**src/rtl/mode_pkg.sv**
```systemverilog
// rtl/mode_pkg.sv - shared state encoding, mode indices and width helpers for the mode sequencer
package mode_pkg;

    typedef enum logic [1:0] {
        ST_STABLE   = 2'd0,
        ST_DEBOUNCE = 2'd1,
        ST_MUTE     = 2'd2
    } seq_state_t;

    typedef enum int {
        FREE      = 0,
        AUTO_PLAY = 1,
        LEARNING  = 2
    } mode_idx_t;

    function automatic int calc_mode_w(input int num_modes);
        return (num_modes <= 2) ? 1 : $clog2(num_modes);
    endfunction

    function automatic int calc_cnt_w(input int a, input int b);
        int m;
        m = (a > b) ? a : b;
        return (m <= 2) ? 1 : $clog2(m);
    endfunction

endpackage

```
**src/rtl/mode_debouncer.sv**
```systemverilog
// rtl/mode_debouncer.sv - synchronises mode_select, tracks a candidate mode and strobes once it has been seen long enough
module mode_debouncer #(
    parameter int NUM_MODES       = 3,
    parameter int MODE_W          = 2,
    parameter int CNT_W           = 2,
    parameter int DEBOUNCE_CYCLES = 4
) (
    input  logic              clk,
    input  logic              reset,
    input  logic [2:0]        mode_select,
    input  logic [MODE_W-1:0] current_mode,
    input  logic              hold,
    output logic [MODE_W-1:0] candidate,
    output logic              pending,
    output logic              stable
);

    logic [2:0]        sync_q1;
    logic [2:0]        sync_q2;
    logic [MODE_W-1:0] mapped;
    logic [CNT_W-1:0]  cnt;

    always_ff @(posedge clk or posedge reset) begin
        if (reset) begin
            sync_q1 <= '0;
            sync_q2 <= '0;
        end else begin
            sync_q1 <= mode_select;
            sync_q2 <= sync_q1;
        end
    end

    // Out-of-range switch positions fall back to mode 0.
    always_comb begin
        mapped = '0;
        if ({1'b0, sync_q2} < 4'(NUM_MODES))
            mapped = sync_q2[MODE_W-1:0];
    end

    // While held (mute gap) the candidate is frozen so switch movement is ignored.
    always_ff @(posedge clk or posedge reset) begin
        if (reset) begin
            candidate <= '0;
            cnt       <= '0;
        end else if (hold) begin
            cnt <= '0;
        end else if (mapped != candidate) begin
            candidate <= mapped;
            cnt       <= '0;
        end else if (cnt != '1) begin
            cnt <= cnt + 1'b1;
        end
    end

    // Candidate was loaded on the first sample, so the strobe lands on the last of DEBOUNCE_CYCLES matches.
    assign pending = (mapped != current_mode);
    assign stable  = !hold && (mapped == candidate) && (cnt == CNT_W'(DEBOUNCE_CYCLES - 2));

endmodule

```
**src/rtl/mode_sequencer.sv**
```systemverilog
// rtl/mode_sequencer.sv - selects the active play mode with debounce and a mute gap, and muxes its speaker/LED outputs
module mode_sequencer
    import mode_pkg::*;
#(
    parameter int NUM_MODES       = 3,
    parameter int LED_W           = 7,
    parameter int DEBOUNCE_CYCLES = 100000,
    parameter int MUTE_CYCLES     = 50000,
    localparam int MODE_W         = calc_mode_w(NUM_MODES)
) (
    input  logic                       clk,
    input  logic                       reset,
    input  logic [2:0]                 mode_select,
    input  logic [NUM_MODES-1:0]       speaker_in,
    input  logic [NUM_MODES*LED_W-1:0] led_in,
    output logic                       speaker,
    output logic [LED_W-1:0]           led,
    output logic                       loud,
    output logic [NUM_MODES-1:0]       mode_en,
    output logic [MODE_W-1:0]          current_mode,
    output logic                       mode_changed
);

    localparam int CNT_W = calc_cnt_w(DEBOUNCE_CYCLES, MUTE_CYCLES);

    seq_state_t         state, state_n;
    logic [CNT_W-1:0]   mute_cnt, mute_cnt_n;
    logic [MODE_W-1:0]  current_mode_n;
    logic [NUM_MODES-1:0] mode_en_n;
    logic               speaker_n;
    logic [LED_W-1:0]   led_n;
    logic               loud_n;
    logic               mode_changed_n;
    logic [MODE_W-1:0]  candidate;
    logic               pending;
    logic               stable;

    mode_debouncer #(
        .NUM_MODES       (NUM_MODES),
        .MODE_W          (MODE_W),
        .CNT_W           (CNT_W),
        .DEBOUNCE_CYCLES (DEBOUNCE_CYCLES)
    ) u_debouncer (
        .clk          (clk),
        .reset        (reset),
        .mode_select  (mode_select),
        .current_mode (current_mode),
        .hold         (state == ST_MUTE),
        .candidate    (candidate),
        .pending      (pending),
        .stable       (stable)
    );

    always_ff @(posedge clk or posedge reset) begin
        if (reset) begin
            state        <= ST_STABLE;
            mute_cnt     <= '0;
            current_mode <= MODE_W'(FREE);
            mode_en      <= NUM_MODES'(1);
            speaker      <= 1'b0;
            led          <= '0;
            loud         <= 1'b1;
            mode_changed <= 1'b0;
        end else begin
            state        <= state_n;
            mute_cnt     <= mute_cnt_n;
            current_mode <= current_mode_n;
            mode_en      <= mode_en_n;
            speaker      <= speaker_n;
            led          <= led_n;
            loud         <= loud_n;
            mode_changed <= mode_changed_n;
        end
    end

    always_comb begin
        state_n        = state;
        mute_cnt_n     = mute_cnt;
        current_mode_n = current_mode;
        mode_en_n      = mode_en;
        speaker_n      = speaker_in[current_mode];
        led_n          = led_in[int'(current_mode)*LED_W +: LED_W];
        loud_n         = loud;
        mode_changed_n = 1'b0;
        case (state)
            ST_STABLE: begin
                if (pending)
                    state_n = ST_DEBOUNCE;
            end
            ST_DEBOUNCE: begin
                if (!pending) begin
                    state_n = ST_STABLE;
                end else if (stable) begin
                    state_n    = ST_MUTE;
                    mute_cnt_n = '0;
                    mode_en_n  = '0;
                    speaker_n  = 1'b0;
                    loud_n     = 1'b0;
                end
            end
            ST_MUTE: begin
                speaker_n = 1'b0;
                led_n     = led;
                if (mute_cnt == CNT_W'(MUTE_CYCLES - 1)) begin
                    // The new mode's outputs load on the exit edge so silence lasts exactly MUTE_CYCLES.
                    state_n        = ST_STABLE;
                    mute_cnt_n     = '0;
                    current_mode_n = candidate;
                    mode_en_n      = NUM_MODES'(1) << candidate;
                    speaker_n      = speaker_in[candidate];
                    led_n          = led_in[int'(candidate)*LED_W +: LED_W];
                    loud_n         = 1'b1;
                    mode_changed_n = 1'b1;
                end else if (mute_cnt != '1) begin
                    mute_cnt_n = mute_cnt + 1'b1;
                end
            end
            default: state_n = ST_STABLE;
        endcase
    end

endmodule

```
**config.mk**
```make
export PLATFORM = asap7
export DESIGN_NAME = mode_sequencer
export DESIGN_NICKNAME = d
export VERILOG_FILES = /design/src/rtl/mode_pkg.sv /design/src/rtl/mode_debouncer.sv /design/src/rtl/mode_sequencer.sv
export SDC_FILE = /design/constraint.sdc
export NUM_CORES = 1
export LEC_CHECK = 0
export ABC_AREA = 1
export BUFFER_PORTS_ARGS = -buffer_cell BUFx3_ASAP7_75t_R
export CORE_MARGIN = 0.75
export CORE_UTILIZATION = 54
export CORNER = BC
export DETAILED_ROUTE_END_ITERATION = 8
export PLACE_DENSITY = 0.78
export SETUP_SLACK_MARGIN = 40.0
export SLEW_MARGIN = 20
export SYNTH_ARGS = -nofsm -noshare
export SYNTH_HDL_FRONTEND = slang
export SYNTH_SLANG_ARGS = --single-unit
```
**constraint.sdc**
```tcl
# times in ps, capacitances in fF
create_clock -name clk -period 215 [get_ports clk]
set_clock_uncertainty 5 [all_clocks]
set_input_delay 32.25 -clock clk [delete_from_list [all_inputs] [get_ports clk]]
set_output_delay 32.25 -clock clk [all_outputs]
set_load 5 [all_outputs]
```
# Word level (Yosys, flattened, before mapping)
# Cells that the tools add are included.
[totals]
input_bits = 29
out_inout_bits = 15
reg_bits = 59
[op_classes]
magnitude_cmp = 3
bitwise_logic = 1
shift = 3
n_reduce_logical = 11
addsub = 2
n_mul = 2
eq_ne = 15
muxes = 34
[op_table]
columns = ["cell", "count"]
rows = [
  ["17-bit 2-to-1 mux", 7],
  ["21-bit by 6-bit indexed part select with 7-bit output", 2],
  ["17-bit by 1-bit adder with 17-bit output, second input constant", 2],
  ["17-bit != test, second input constant", 2],
  ["17-bit one-hot mux with 2 select lines", 1],
  ["17-bit by 16-bit equality test with 1-bit output, second input constant", 1],
  ["17-bit equality test, second input constant", 1],
  ["7-bit 2-to-1 mux", 2],
  ["2-bit by 3-bit multiplier with 5-bit output, second input constant", 2],
  ["1-bit 2-to-1 mux", 10],
  ["2-bit 2-to-1 mux", 5],
  ["3-bit 2-to-1 mux", 3],
  ["2-bit != test, second input constant", 4],
  ["4-bit AND reduction", 2],
  ["2-bit by 3-bit < comparator with 1-bit output, second input constant", 2],
  ["3-bit != test, second input constant", 2],
  ["2-bit one-hot mux with 3 select lines", 1],
  ["3-bit one-hot mux with 2 select lines", 1],
  ["1-bit binary-select mux with 2-bit select", 2],
  ["2-bit != test", 2],
  ["1-bit one-hot mux with 2 select lines", 2],
  ["2-bit AND reduction", 2],
  ["3-bit by 2-bit < comparator with 1-bit output, second input constant", 1],
  ["3-bit AND reduction", 1],
  ["other kinds (10)", 11],
]

# Longest topological paths before layout
# Gate-level depths: netlist (run 1).
[depth]
depth_word = 8
depth_mapped = 11

# Cells and area by module
# From an unflattened synthesis (run 1), not the netlist that was laid out.
[hier_totals]
hier_cells = 411
area_unflattened_um2 = 58.320
[by_module_without_submodules]
columns = ["module", "area_each_um2", "cells_per_inst", "seq_area_each_um2", "n_inst"]
rows = [
  ["mode_sequencer", 36.887, 278, 12.889, 1],
  ["mode_debouncer", 21.433, 133, 9.477, 1],
]

# Worst setup path after synthesis (run 1)
# Ideal clock, no wire load.
[synth_path]
path_kind = "flip-flop to flip-flop"
from = "reg u_debouncer.cnt[1]"
to = "reg u_debouncer.cnt[0]"
path_stages_with_launch = 10
n_path_buf = 2
setup_ps = 15.4
path_slack_ps = -11.8
arrival_ps = 206.4
cell_sequence = "DFFASRHQNx1 > NOR2x2 > AND2x4 > AND4x1 > AND2x4 > NAND2x2 > OR2x2 > BUFx6f > BUFx6f > AOI21x1"
[synth_via]
elab_chain_len = 2
[synth_lines]
columns = ["item", "line_no", "rtl"]
rows = [
  ["start, declared", "mode_debouncer.sv:21", "logic [CNT_W-1:0] cnt;"],
  ["start signal, assigned", "mode_debouncer.sv:51", "cnt <= cnt + 1'b1;"],
  ["17-bit != test", "mode_debouncer.sv:50", "end else if (cnt != '1) begin"],
  ["3-bit nonzero test (no source line)", "n/a", ""],
]
# No other way between the ends.
# A chain may end at the register's enable or synchronous reset.

# Worst setup path after layout (run 1)
[layout_path]
from = "reg u_debouncer.sync_q2[0]"
to = "reg mute_cnt[12]"
[layout_via]
elab_chain_len = 7
elab_cells_between_ends = 9
[layout_lines]
columns = ["item", "line_no", "rtl"]
rows = [
  ["start, declared", "mode_debouncer.sv:19", "logic [2:0] sync_q2;"],
  ["start signal, assigned", "mode_debouncer.sv:29", "sync_q2 <= sync_q1;"],
  ["3-bit by 2-bit < comparator with 1-bit output", "mode_debouncer.sv:36", "if ({1'b0, sync_q2} < 4'(NUM_MODES))"],
  ["2-bit 2-to-1 mux (*)", "mode_debouncer.sv:36", ""],
  ["2-bit equality test", "mode_debouncer.sv:57", "assign stable = !hold && (mapped == candidate) && (cnt == CNT_W'(DEBOUNCE_CYCLES - 2));"],
  ["1-bit logical AND (2 in series)", "mode_debouncer.sv:57", ""],
  ["2-bit != test (no source line)", "n/a", ""],
  ["4-bit AND reduction (no source line) (*)", "n/a", ""],
  ["end signal, assigned", "mode_sequencer.sv:66", "mute_cnt <= mute_cnt_n;"],
  ["end, declared", "mode_sequencer.sv:27", "logic [CNT_W-1:0] mute_cnt, mute_cnt_n;"],
]
# Every way passes the cells marked *; elsewhere a longest branch is shown, timed or not.

==> results by group, run 1 <==
Finish
  – Final Core Density: approximately three quarters
  – Ant. Diodes: 0
  – Area added between synthesis and finish: 33.2%
  – Share of layout cells above drive strength 1: 39.1%
  – Nets: 625
  – Final design area excluding fillers: 74.6 um2

Timing
  – Setup violations, final: 0
  – Final period util: 98.7%
  – Relative slew slack: 75.4%
  – Crit path time final: around 210 ps
  – Final Hold Viols: 0
  – Setup TNS: 0 ps
  – RSZ-0062 raised after global routing: true
  – Max Clock Freq: roughly 4.7 GHz
  – Worst Tran Pin Value: 78.6 ps
  – Final Max Tran Viols: 0
  – PnR worst setup slack: 2.69 ps

Worst hold path
  – HP Class: primary input to flip-flop
  – Hold depth: 3
  – Hold Path Origin: led_in[5]

CTS
  – Clk Tree Root Cell: BUFx2
  – H-Tree Depth: 3
  – Clk Latency, worst-skew pair: ~46 ps
  – Total CTS buffers: 9
  – CTS Sinks: about 60
  – Clk buf depth: 2
  – CTS tree: done
  – CTS clk-pin slew, worst paths: around 24 ps

Placement
  – Placed cell area: 66.7 um2
  – Pre-CTS WS: -5.47 ps
  – Post-DP HPWL: 792 um
  – Routability cong.: 0.582
  – PortBufs: between 40 and 50

Power and ir drop
  – Leak: around 45 nW
  – Power per cell area: approximately 10000 mW/mm2
  – Tot Pwr: 0.766 mW
  – Worst vdd ir: 4.70 mV

Job
  – MaxCap Viol Count: 0

Detailed routing
  – Routed len/inst: 1.66 um
  – DRT antenna net count: 0
  – Top sig layer: M5
  – Total number of vias: 4229
  – Length of routed M3 wiring: 584 um
  – Drt total wl: between 1000 and 1500 um
  – DRC: 0
  – Drt pass-1 iters: 4
  – Initial drt markers: around 40
  – M4 WL: 89 um
  – M2 Routed Length: 419 um
  – DR vias/cell: between 6 and 7

Setup path
  – Startpoint types: flip-flop
  – Crit-path max FO: 7
  – Worst-case reg-to-reg path depth: 9
  – Worst setup EP type: flip-flop
  – Crit path from: u_debouncer.sync_q2[0]
  – Signal arrival time at the worst endpoint: about 240 ps
  – Worst r2r src: u_debouncer.sync_q2[0]
  – WS Path Type: flip-flop to flip-flop
  – CP required: 241 ps

Logic synthesis
  – Synth Flop Type: DFFASRHQNx1
  – Yosys warning total: 1
  – Largest family of logic cells by synthesized area: simple AND/OR/NAND/NOR gates
  – Adder-cell share of the synthesized area: 0%
  – Most area-consuming cells after synthesis: DFFASRHQNx1 40%, NAND2x1 8.3%, AOI21x1 5.0%
  – Post-synth top cells: 60 x INVx1, 59 x DFFASRHQNx1, 53 x NAND2x1
  – Simple-gate share of the synthesized area: about 26%
  – Number of synthesized register bits: 59
  – Synth top area share: 39.9%
  – Leading area contributor after synthesis: DFFASRHQNx1
  – Ys async rst share: 100%
  – Mapped Area: ~56 um2
  – Syn Inst Count: 413
  – Netlist cell types: 32
  – Compound-Gate Fraction of Synth Area: 21.1%
  – Cell with the most instances after synthesis: INVx1
  – Xor/xnor share of the synthesized area: 5.72%
  – Synthesized area per cell: 0.136 um2
  – Register area share after synthesis: between 30% and 40%

Die
  – Die Y: between 10 and 15 um
  – Area of the die: 137 um2
  – Row count: 37
  – Initial Utilization: 55.3%
  – Core ar.: between 100 and 150 um2
  – DIE WIDTH: 11.7 um
  – I/O pins: 44

GRT
  – Total congestion overflow: 0
  – GRT Total Usage: approximately a tenth
  – Vias in the first global route: slightly above 4k
  – Largest net degree at the start of global routing: 23
  – First-pass GRT wire length: around 1900 um

Run status
  – Run status: completed
[metrics by stage]
| stage | instances | hold WS, ps |
|---|---|---|
| global placement | 611 | 26.5 |
| global route | 675 | 0.829 |
| finish | 675 | 4.19 |
| CTS | 667 | 2.65 |
| floorplan | 471 | 17.3 |
| detailed placement | 611 | 26.9 |
[final cells by class]
class,count,area (um2)
sequential,59,22.4
multi-input combinational,277,31.0
timing repair inverter,1,0.146
clock inverter,3,0.219
timing repair buffer,122,11.4
tap,74,2.16
tie,59,2.58
clock buffer,13,1.37
fill,481,26.8
inverter,67,3.38
[placed cells by master, fill, tap and decap left out, types with 2 or more instances in the layout]
| cell | n |
|---|---|
| NAND3x2 | 4 |
| BUFx2 | 22 |
| INVx3 | 4 |
| BUFx3 | 97 |
| XNOR2x2 | 4 |
| INVx4 | 2 |
| NOR3x1 | 5 |
| OA21x2 | 23 |
| TIEHIx1 | 59 |
| AND2x4 | 2 |
| AND4x1 | 2 |
| AOI21x1 | 24 |
| OR2x2 | 2 |
| XOR2x2 | 16 |
| NOR2x1 | 26 |
| NAND2x2 | 5 |
| NAND3x1 | 4 |
| OR2x6 | 2 |
| NAND2x1 | 49 |
| INVx1 | 54 |
| INVx2 | 7 |
| BUFx6f | 12 |
| DFFASRHQNx1 | 59 |
| AND3x1 | 15 |
| OR4x1 | 5 |
| OAI21x1 | 24 |
| BUFx12 | 2 |
| INVx8 | 2 |
| NOR2x2 | 12 |
| AO21x1 | 31 |
| AO22x1 | 6 |
| AND2x2 | 9 |
[kinds of logic after synthesis]
kind of cell    count (synthesis)
xor+xnor                       20
buf+inv                        78
flops                          59
compound gates                111
simple gates                  144
other cells                     1
[report_power, final]
group	internal [mW]	switching, mW
Combinational	0.0840	0.0862
Sequential	0.272	0.0128
Clock	0.152	0.159
[what timing repair did]
item                                    4_1_cts  5_1_grt
setup buffers                                26        7
gates resized for setup                      34       22
gates cloned                                  2        1
endpoints found under the hold margin        21        0
hold buffers                                 12        0
pin swaps                                    38       21
endpoints found under the setup margin       53       54
[flip-flops by register name, summed over array words and instances, names as in the netlist]
register,flops
mode_changed,1
mute_cnt,17
speaker,1
u_debouncer.candidate,2
u_debouncer.sync_q1,3
u_debouncer.sync_q2,3
current_mode,2
u_debouncer.cnt,17
mode_en,3
state,2
led,7
loud,1
[critical path, cell delays in order (launching register included)]
cell	delay, ps
DFFASRHQNx1	49
INVx1	11
AND3x4	21
XOR2x2	27
AOI21x1	10
INVx1	11
NOR2x2	15
NOR2x2	20
INVx5	13
OAI21x1	12
[routing by layer]
layer	up-vias	track usage, %
M1	1634	-
M2	2329	24.2
M3	237	22.5
M4	29	1.80
M5	0	2.88
M6	0	0
M7	-	0
[worst paths after layout]
path	slack, ps	to
worst min register to register	27	u_debouncer.sync_q2[1]
min in group asynchronous	5	mute_cnt[8]
worst max register to register	3	mute_cnt[12]
max in group asynchronous	140	u_debouncer.cnt[12]
worst min-delay path	4	led[5]
worst max-delay path	3	mute_cnt[12]
(Power assumes the default switching activity.)
==> inputs of run 2 (changes only) <==
--- a/config.mk
+++ b/config.mk
@@ -11,6 +11,7 @@
 export CORE_UTILIZATION = 54
 export CORNER = BC
 export DETAILED_ROUTE_END_ITERATION = 8
+export MAX_ROUTING_LAYER = M5
 export PLACE_DENSITY = 0.78
 export SETUP_SLACK_MARGIN = 40.0
 export SLEW_MARGIN = 20
==> run 2 against run 1 <==
  * The flow now finishes with violations (setup timing)
  * Clock power about the same
  * Sequential share of layout area down 0.24 points
  * Cell area up 0.80%
  * Via count up 1.4%
  * Routed wire length up 3.4%
  * Fmax down 2.3%
  * Total power down 0.32%
  * Final cell count up 0.44%
  * Count of clock-buffer cells in the layout unchanged
  * Hold slack better by 0.32 ps
  * Critical path depth up 2
  * Largest cell class unchanged
==> results by group, run 2 (synthesis results as in run 1) <==
Detailed routing
  – DRT antenna net count: 0 (unchanged)
  – Routed len/inst: 1.71 um (was 1.66 um)
  – Drt pass-1 iters: 4 (unchanged)
  – Total number of vias: 4287 (was 4229)
  – Length of routed M3 wiring: 604 um (was 584 um)
  – M2 Routed Length: 420 um (was 419 um)
  – Drt total wl: 1160 um (was 1120 um)
  – Initial drt markers: 76 (was 41)
  – DR vias/cell: 6.32 (was 6.27)
  – DRC: 0 (unchanged)
  – M4 WL: 105 um (was 89 um)

Finish
  – Ant. Diodes: 0 (unchanged)
  – Final design area excluding fillers: 75.2 um2 (was 74.6 um2)
  – Nets: 628 (was 625)
  – Share of layout cells above drive strength 1: 39.6% (was 39.1%)
  – Most frequent cells in the layout: 93 x BUFx3, 59 x DFFASRHQNx1, 59 x TIEHIx1 (was 97 x BUFx3, 59 x DFFASRHQNx1, 59 x TIEHIx1)
  – Reg area: 22.4 um2 (unchanged)
  – Largest regs: mute_cnt (17), u_debouncer.cnt (17), led (7) (unchanged)
  – Area added between synthesis and finish: 34.2% (was 33.2%)
  – Final Core Density: 74.2% (was 73.6%)
  – Area of the multi-input gates: 31.1 um2 (was 31.0 um2)
  – Fillers: 469 (was 481)
  – Leading cell type in the layout, fill and taps excluded: BUFx3 (unchanged)

CTS
  – H-Tree Depth: 3 (unchanged)
  – CTS clk-pin slew, worst paths: 24 ps (about the same)
  – Total CTS buffers: 9 (unchanged)
  – Clk Latency, worst-skew pair: 45 ps (was 46 ps)
  – CTS tree: done (unchanged)
  – Clk Tree Root Cell: BUFx2 (unchanged)
  – CTS Sinks: 59 (unchanged)
  – Clk buf depth: 2 (unchanged)

Run status
  – Failing checks: setup timing
  – Run status: finished with violations (was completed)

Setup path
  – Critical-path top delay cell: DFFASRHQNx1 (unchanged)
  – Crit-path max FO: 7 (unchanged)
  – Signal arrival time at the worst endpoint: 244 ps (was 238 ps)
  – Worst-case reg-to-reg path depth: 11 (was 9)
  – Startpoint types: flip-flop (unchanged)
  – Peak per-stage delay on the critical path: 47 ps (was 49 ps)
  – WS Path Type: flip-flop to flip-flop (unchanged)
  – Worst setup EP type: flip-flop (unchanged)
  – Most used cell, CP: NOR2x2
  – Critical-path cell list: INVx1 -> NAND3x1 -> INVx1 -> NAND2x1 -> NAND2x1 -> NOR2x2 -> NAND2x2 -> NOR2x2 -> NOR2x2 -> INVx5 -> OAI21x1 (was INVx1 -> AND3x4 -> XOR2x2 -> AOI21x1 -> INVx1 -> NOR2x2 -> NOR2x2 -> INVx5 -> OAI21x1)
  – CP required: 241 ps (about the same)

Power and ir drop
  – Power per cell area: 10100 mW/mm2 (was 10300 mW/mm2)
  – Tot Pwr: 0.763 mW (was 0.766 mW)
  – Worst vdd ir: 4.15 mV (was 4.70 mV)
  – Leak: 46.2 nW (was 45.0 nW)

Placement
  – Routability cong.: 0.633 (was 0.582)
  – PortBufs: 43 (unchanged)
  – Placed cell area: 66.7 um2 (unchanged)
  – Pre-CTS WS: -4.41 ps (was -5.47 ps)
  – Post-DP HPWL: 790 um (was 792 um)

Die
  – DIE WIDTH: 11.7 um (unchanged)
  – Die Y: 11.7 um (unchanged)
  – Area of the die: 137 um2 (unchanged)
  – Initial Utilization: 55.3% (unchanged)
  – Core ar.: 101 um2 (unchanged)
  – Row count: 37 (unchanged)
  – I/O pins: 44 (unchanged)

Timing
  – Final Hold Viols: 0 (unchanged)
  – Setup violations, final: 7 (was 0)
  – Max Clock Freq: 4.60 GHz (was 4.71 GHz)
  – RSZ-0062 raised after global routing: true (unchanged)
  – Worst Tran Pin Value: 80.7 ps (was 78.6 ps)
  – Crit path time final: 217 ps (was 212 ps)
  – Final Max Tran Viols: 0 (unchanged)
  – Relative slew slack: 74.8% (was 75.4%)
  – Setup TNS: -9.52 ps (was 0 ps)
  – Final period util: 101% (was 98.7%)
  – PnR worst setup slack: -2.28 ps (was 2.69 ps)

Worst hold path
  – HP Class: primary input to flip-flop (unchanged)
  – Hold depth: 3 (unchanged)

GRT
  – Total congestion overflow: 0 (unchanged)
  – Vias in the first global route: 4038 (was 4073)
  – First-pass GRT wire length: 1880 um (was 1870 um)
  – GRT Total Usage: 13.9% (was 10.6%)
  – Largest net degree at the start of global routing: 23 (unchanged)

Job
  – MaxCap Viol Count: 0 (unchanged)
-- run 2: changes by cell type in the layout (fill, tap and decap cells not counted) --
cell	change
BUFx6f	+5
BUFx3	-4
INVx2	+2
BUFx4f	+1
INVx3	-1
NAND2x1	-1
NAND2x2	+1
-- run 2: stage by stage --
stage	instances	hold WS (ps)
after floorplan	471	17.3
after global placement	611	26.5
after detailed placement	611	26.9
after CTS	669	2.78
after global routing	678	0.462
final	678	4.52
-- run 2: critical path: cells and delay by family, from the launching register on --
| kind | cells | cell delay (ps) |
|---|---|---|
| buffers and inverters | 3 | 39 |
| flip-flops | 1 | 47 |
| AO/OA/AOI/OAI | 1 | 11 |
| AND/OR/NAND/NOR | 7 | 97 |
-- run 2: metal layers --
| layer | global-route usage (%) | share of wire (%) |
|---|---|---|
| M2 | 24.8 | 36 |
| M3 | 22.0 | 52 |
| M4 | 2.13 | 9.1 |
| M5 | 2.88 | 2.2 |
| M6 | - | 0 |
| M7 | - | 0 |
-- run 2: report_power, final --
group	switching (mW)	total, mW	internal, mW
Sequential	0.0131	0.285	0.272
Combinational	0.0863	0.169	0.0826
Clock	0.158	0.309	0.152
-- run 2: worst paths after layout --
check / start / end / slack [ps]
worst max-delay path: u_debouncer.sync_q2[1] / mute_cnt[12] / -2
min in group asynchronous: reset / mute_cnt[12] / 6
worst min register to register: u_debouncer.sync_q1[1] / u_debouncer.sync_q2[1] / 27
worst min-delay path: led_in[5] / led[5] / 5
max in group asynchronous: reset / u_debouncer.cnt[12] / 137
worst max register to register: u_debouncer.sync_q2[1] / mute_cnt[12] / -2
-- run 2: cell type report --
cell class	instances	area share, %
tie	59	3.43
timing repair inverter	2	0.271
clock buffer	13	1.82
clock inverter	3	0.291
tap	74	2.87
sequential	59	29.7
timing repair buffer	124	15.8
multi-input combinational	277	41.3
inverter	67	4.48
-- run 2: timing repair --
item,in CTS,in global routing
pin swaps,37,31
setup buffers,27,8
endpoints found under the hold margin,21,0
gates cloned,3,1
hold buffers,12,0
endpoints found under the setup margin,53,53
gates resized for setup,38,22
==> inputs of run 3 (changes only) <==
--- a/config.mk
+++ b/config.mk
@@ -11,8 +11,10 @@
 export CORE_UTILIZATION = 54
 export CORNER = BC
 export DETAILED_ROUTE_END_ITERATION = 8
+export GPL_TIMING_DRIVEN = 0
 export MAX_ROUTING_LAYER = M5
 export PLACE_DENSITY = 0.78
+export REMOVE_ABC_BUFFERS = 1
 export SETUP_SLACK_MARGIN = 40.0
 export SLEW_MARGIN = 20
 export SYNTH_ARGS = -nofsm -noshare
==> run 3 against run 2 <==
  * The run still ends with setup timing unresolved
  * Cell area shrank 2.3%
  * First-iteration DRC count shrank 50%
  * Largest cell class unchanged
  * Sequential power is essentially flat
  * Via count shrank 4.0%
  * Flip-flop and latch count is the same
  * Routed wire length shrank 5.8%
  * Highest routed layer unchanged
==> results by group, run 3 (synthesis results as in run 1) <==
Finish
  – Final Core Density: 72.5% (was 74.2%)
  – Largest regs: mute_cnt (17), u_debouncer.cnt (17), led (7) (unchanged)
  – Fin cells: 660 (was 678)
  – Leading cell type in the layout, fill and taps excluded: BUFx3 (unchanged)
  – Most frequent cells in the layout: 86 x BUFx3, 59 x DFFASRHQNx1, 59 x TIEHIx1 (was 93 x BUFx3, 59 x DFFASRHQNx1, 59 x TIEHIx1)
  – Share of layout cells above drive strength 1: 38.4% (was 39.6%)
  – Area added between synthesis and finish: 31.2% (was 34.2%)
  – Ant. Diodes: 0 (unchanged)
  – Nets: 611 (was 628)

CTS
  – Total CTS buffers: 9 (unchanged)
  – CTS clk-pin slew, worst paths: 23 ps (was 24 ps)
  – CTS tree: done (unchanged)
  – Clk Tree Root Cell: BUFx2 (unchanged)
  – Clk buf depth: 2 (unchanged)
  – Clk Latency, worst-skew pair: 45 ps (about the same)
  – H-Tree Depth: 3 (unchanged)
  – CTS Sinks: 59 (unchanged)

Setup path
  – Top cell family by delay on the critical path: simple AND/OR/NAND/NOR gates (unchanged)
  – Startpoint types: flip-flop (unchanged)
  – Worst-case reg-to-reg path depth: 10 (was 11)
  – Worst r2r src: u_debouncer.cnt[16] (was u_debouncer.sync_q2[1])
  – Critical-path top delay cell: DFFASRHQNx1 (unchanged)
  – Most used cell, CP: NOR2x2 (unchanged)
  – WS Path Type: flip-flop to flip-flop (unchanged)
  – Critical-path cell list: INVx1 -> AND3x1 -> NAND2x1 -> NOR3x1 -> NAND2x2 -> NOR2x2 -> NOR2x2 -> BUFx6f -> INVx6 -> OAI21x1 (was INVx1 -> NAND3x1 -> INVx1 -> NAND2x1 -> NAND2x1 -> NOR2x2 -> NAND2x2 -> NOR2x2 -> NOR2x2 -> INVx5 -> OAI21x1)
  – Worst setup EP type: flip-flop (unchanged)
  – Crit-path max FO: 7 (unchanged)
  – Peak per-stage delay on the critical path: 66 ps (was 47 ps)
  – CP required: 240 ps (was 241 ps)
  – FF-to-FF End: mute_cnt[12] (unchanged)
  – Signal arrival time at the worst endpoint: 241 ps (was 244 ps)
  – Worst path bufs/invs: 3 (unchanged)
  – FF-to-FF setup slack: -1 ps (was -2 ps)

GRT
  – Grt M4 use: 2.19% (was 2.13%)
  – M2 usage: 23.1% (was 24.8%)
  – GRT Total Usage: 13.0% (was 13.9%)
  – First-pass GRT wire length: 1790 um (was 1880 um)
  – Largest net degree at the start of global routing: 36 (was 23)
  – Total congestion overflow: 0 (unchanged)
  – Vias in the first global route: 3958 (was 4038)
  – M3 Track Usage GR: 20.9% (was 22.0%)
  – Top Usage Layer GRT: M2 (unchanged)

Detailed routing
  – Total number of vias: 4114 (was 4287)
  – DRT antenna net count: 0 (unchanged)
  – Initial drt markers: 38 (was 76)
  – Drt total wl: 1090 um (was 1160 um)
  – DR vias/cell: 6.23 (was 6.32)
  – Routed len/inst: 1.65 um (was 1.71 um)
  – Drt pass-1 iters: 4 (unchanged)
  – DRC: 0 (unchanged)

Die
  – DIE WIDTH: 11.7 um (unchanged)
  – Initial Utilization: 55.3% (unchanged)
  – Row count: 37 (unchanged)
  – Area of the die: 137 um2 (unchanged)
  – I/O pins: 44 (unchanged)
  – Core ar.: 101 um2 (unchanged)
  – Die Y: 11.7 um (unchanged)

Run status
  – Run status: finished with violations (unchanged)
  – Failing checks: setup timing (unchanged)

Placement
  – PortBufs: 43 (unchanged)
  – Dpl cells: 578 (was 611)
  – Pre-CTS WS: -79.0 ps (was -4.41 ps)
  – Post-DP HPWL: 715 um (was 790 um)
  – Routability cong.: 0.627 (was 0.633)

Worst hold path
  – Hold Path Origin: led_in[5] (unchanged)
  – HP Class: primary input to flip-flop (unchanged)
  – Hold depth: 3 (unchanged)
  – Hold Path End: led[5] (unchanged)

Timing
  – PnR worst setup slack: -1.00 ps (was -2.28 ps)
  – Final Hold Viols: 0 (unchanged)
  – Final period util: 100% (was 101%)
  – Final Max Tran Viols: 0 (unchanged)
  – Worst Tran Pin Value: 89.6 ps (was 80.7 ps)
  – Relative slew slack: 72.0% (was 74.8%)
  – Setup violations, final: 4 (was 7)
  – RSZ-0062 raised after global routing: true (unchanged)
  – Max Clock Freq: 4.63 GHz (was 4.60 GHz)
  – Crit path time final: 216 ps (was 217 ps)
  – Setup TNS: -2.41 ps (was -9.52 ps)

Power and ir drop
  – Leak: 43.5 nW (was 46.2 nW)
  – Power per cell area: 10600 mW/mm2 (was 10100 mW/mm2)
  – Worst vdd ir: 4.77 mV (was 4.15 mV)

Job
  – MaxCap Viol Count: 0 (unchanged)
==> run 3: cell types whose count changed in the layout (fill, tap and decap cells not counted), moves of 5 or more <==
cell	previous run	this run
BUFx3	93	86
BUFx6f	17	10
NAND2x1	48	43
NAND2x2	6	11
==> run 3: per-stage QoR <==
| stage | hold WS, ps | power (mW) | instance area (um2) |
|---|---|---|---|
| finish | 5.39 | 0.779 | 73.5 |
| detailed placement | 26.4 | 0.428 | 63.9 |
| floorplan | 17.3 | 0.394 | 57.6 |
| global route | 3.14 | 0.802 | 73.5 |
| CTS | 1.23 | 0.773 | 71.2 |
| global placement | 26.1 | 0.424 | 63.5 |
==> run 3: worst min-delay path, delay by kind of cell <==
family / cells / cell delay (ps)
buffers and inverters: 1 / 10
AOI/OAI and AO/OA: 2 / 27
==> run 3: final cells by class <==
class	instances	area, um2
Clock buffer	15	1.72
Timing Repair Buffer	109	10.2
Timing Repair inverter	1	0.0875
Multi-Input combinational cell	276	31.1
Fill cell	494	27.9
Inverter	67	3.37
Sequential cell	59	22.4
Tie cell	59	2.58
Tap cell	74	2.16
==> run 3: how the worst max path moves through the flow <==
stage | startpoint | endpoint | slack [ps] | depth (start not counted)
floorplan | state[0] | mute_cnt[4] | -35 | 7
global placement | state[0] | mute_cnt[12] | -77 | 7
detailed placement | state[0] | mute_cnt[12] | -79 | 7
CTS | u_debouncer.sync_q2[1] | mute_cnt[8] | -0.4 | 12
global route | u_debouncer.sync_q2[1] | mute_cnt[12] | -7 | 12
finish | u_debouncer.cnt[16] | mute_cnt[12] | -1 | 10
==> run 3: where the power goes <==
group	internal, mW	switching [mW]	total, mW
combinational	0.0778	0.0843	0.162
clock	0.186	0.146	0.332
sequential	0.272	0.0131	0.285
==> run 3: metal layers <==
metal | wire (um) | share of wire [%]
M6 | 0 | 0
M4 | 99 | 9.1
M3 | 557 | 51
M5 | 17 | 1.6
M7 | 0 | 0
M2 | 416 | 38
==> run 3: what timing repair did <==
action / in CTS / in global routing
setup buffers: 36 / 16
endpoints found under the hold margin: 26 / 3
hold buffers: 9 / 3
resized for setup: 42 / 11
pin swaps: 31 / 20
cloned: 2 / 1
setup endpoints to repair: 54 / 53
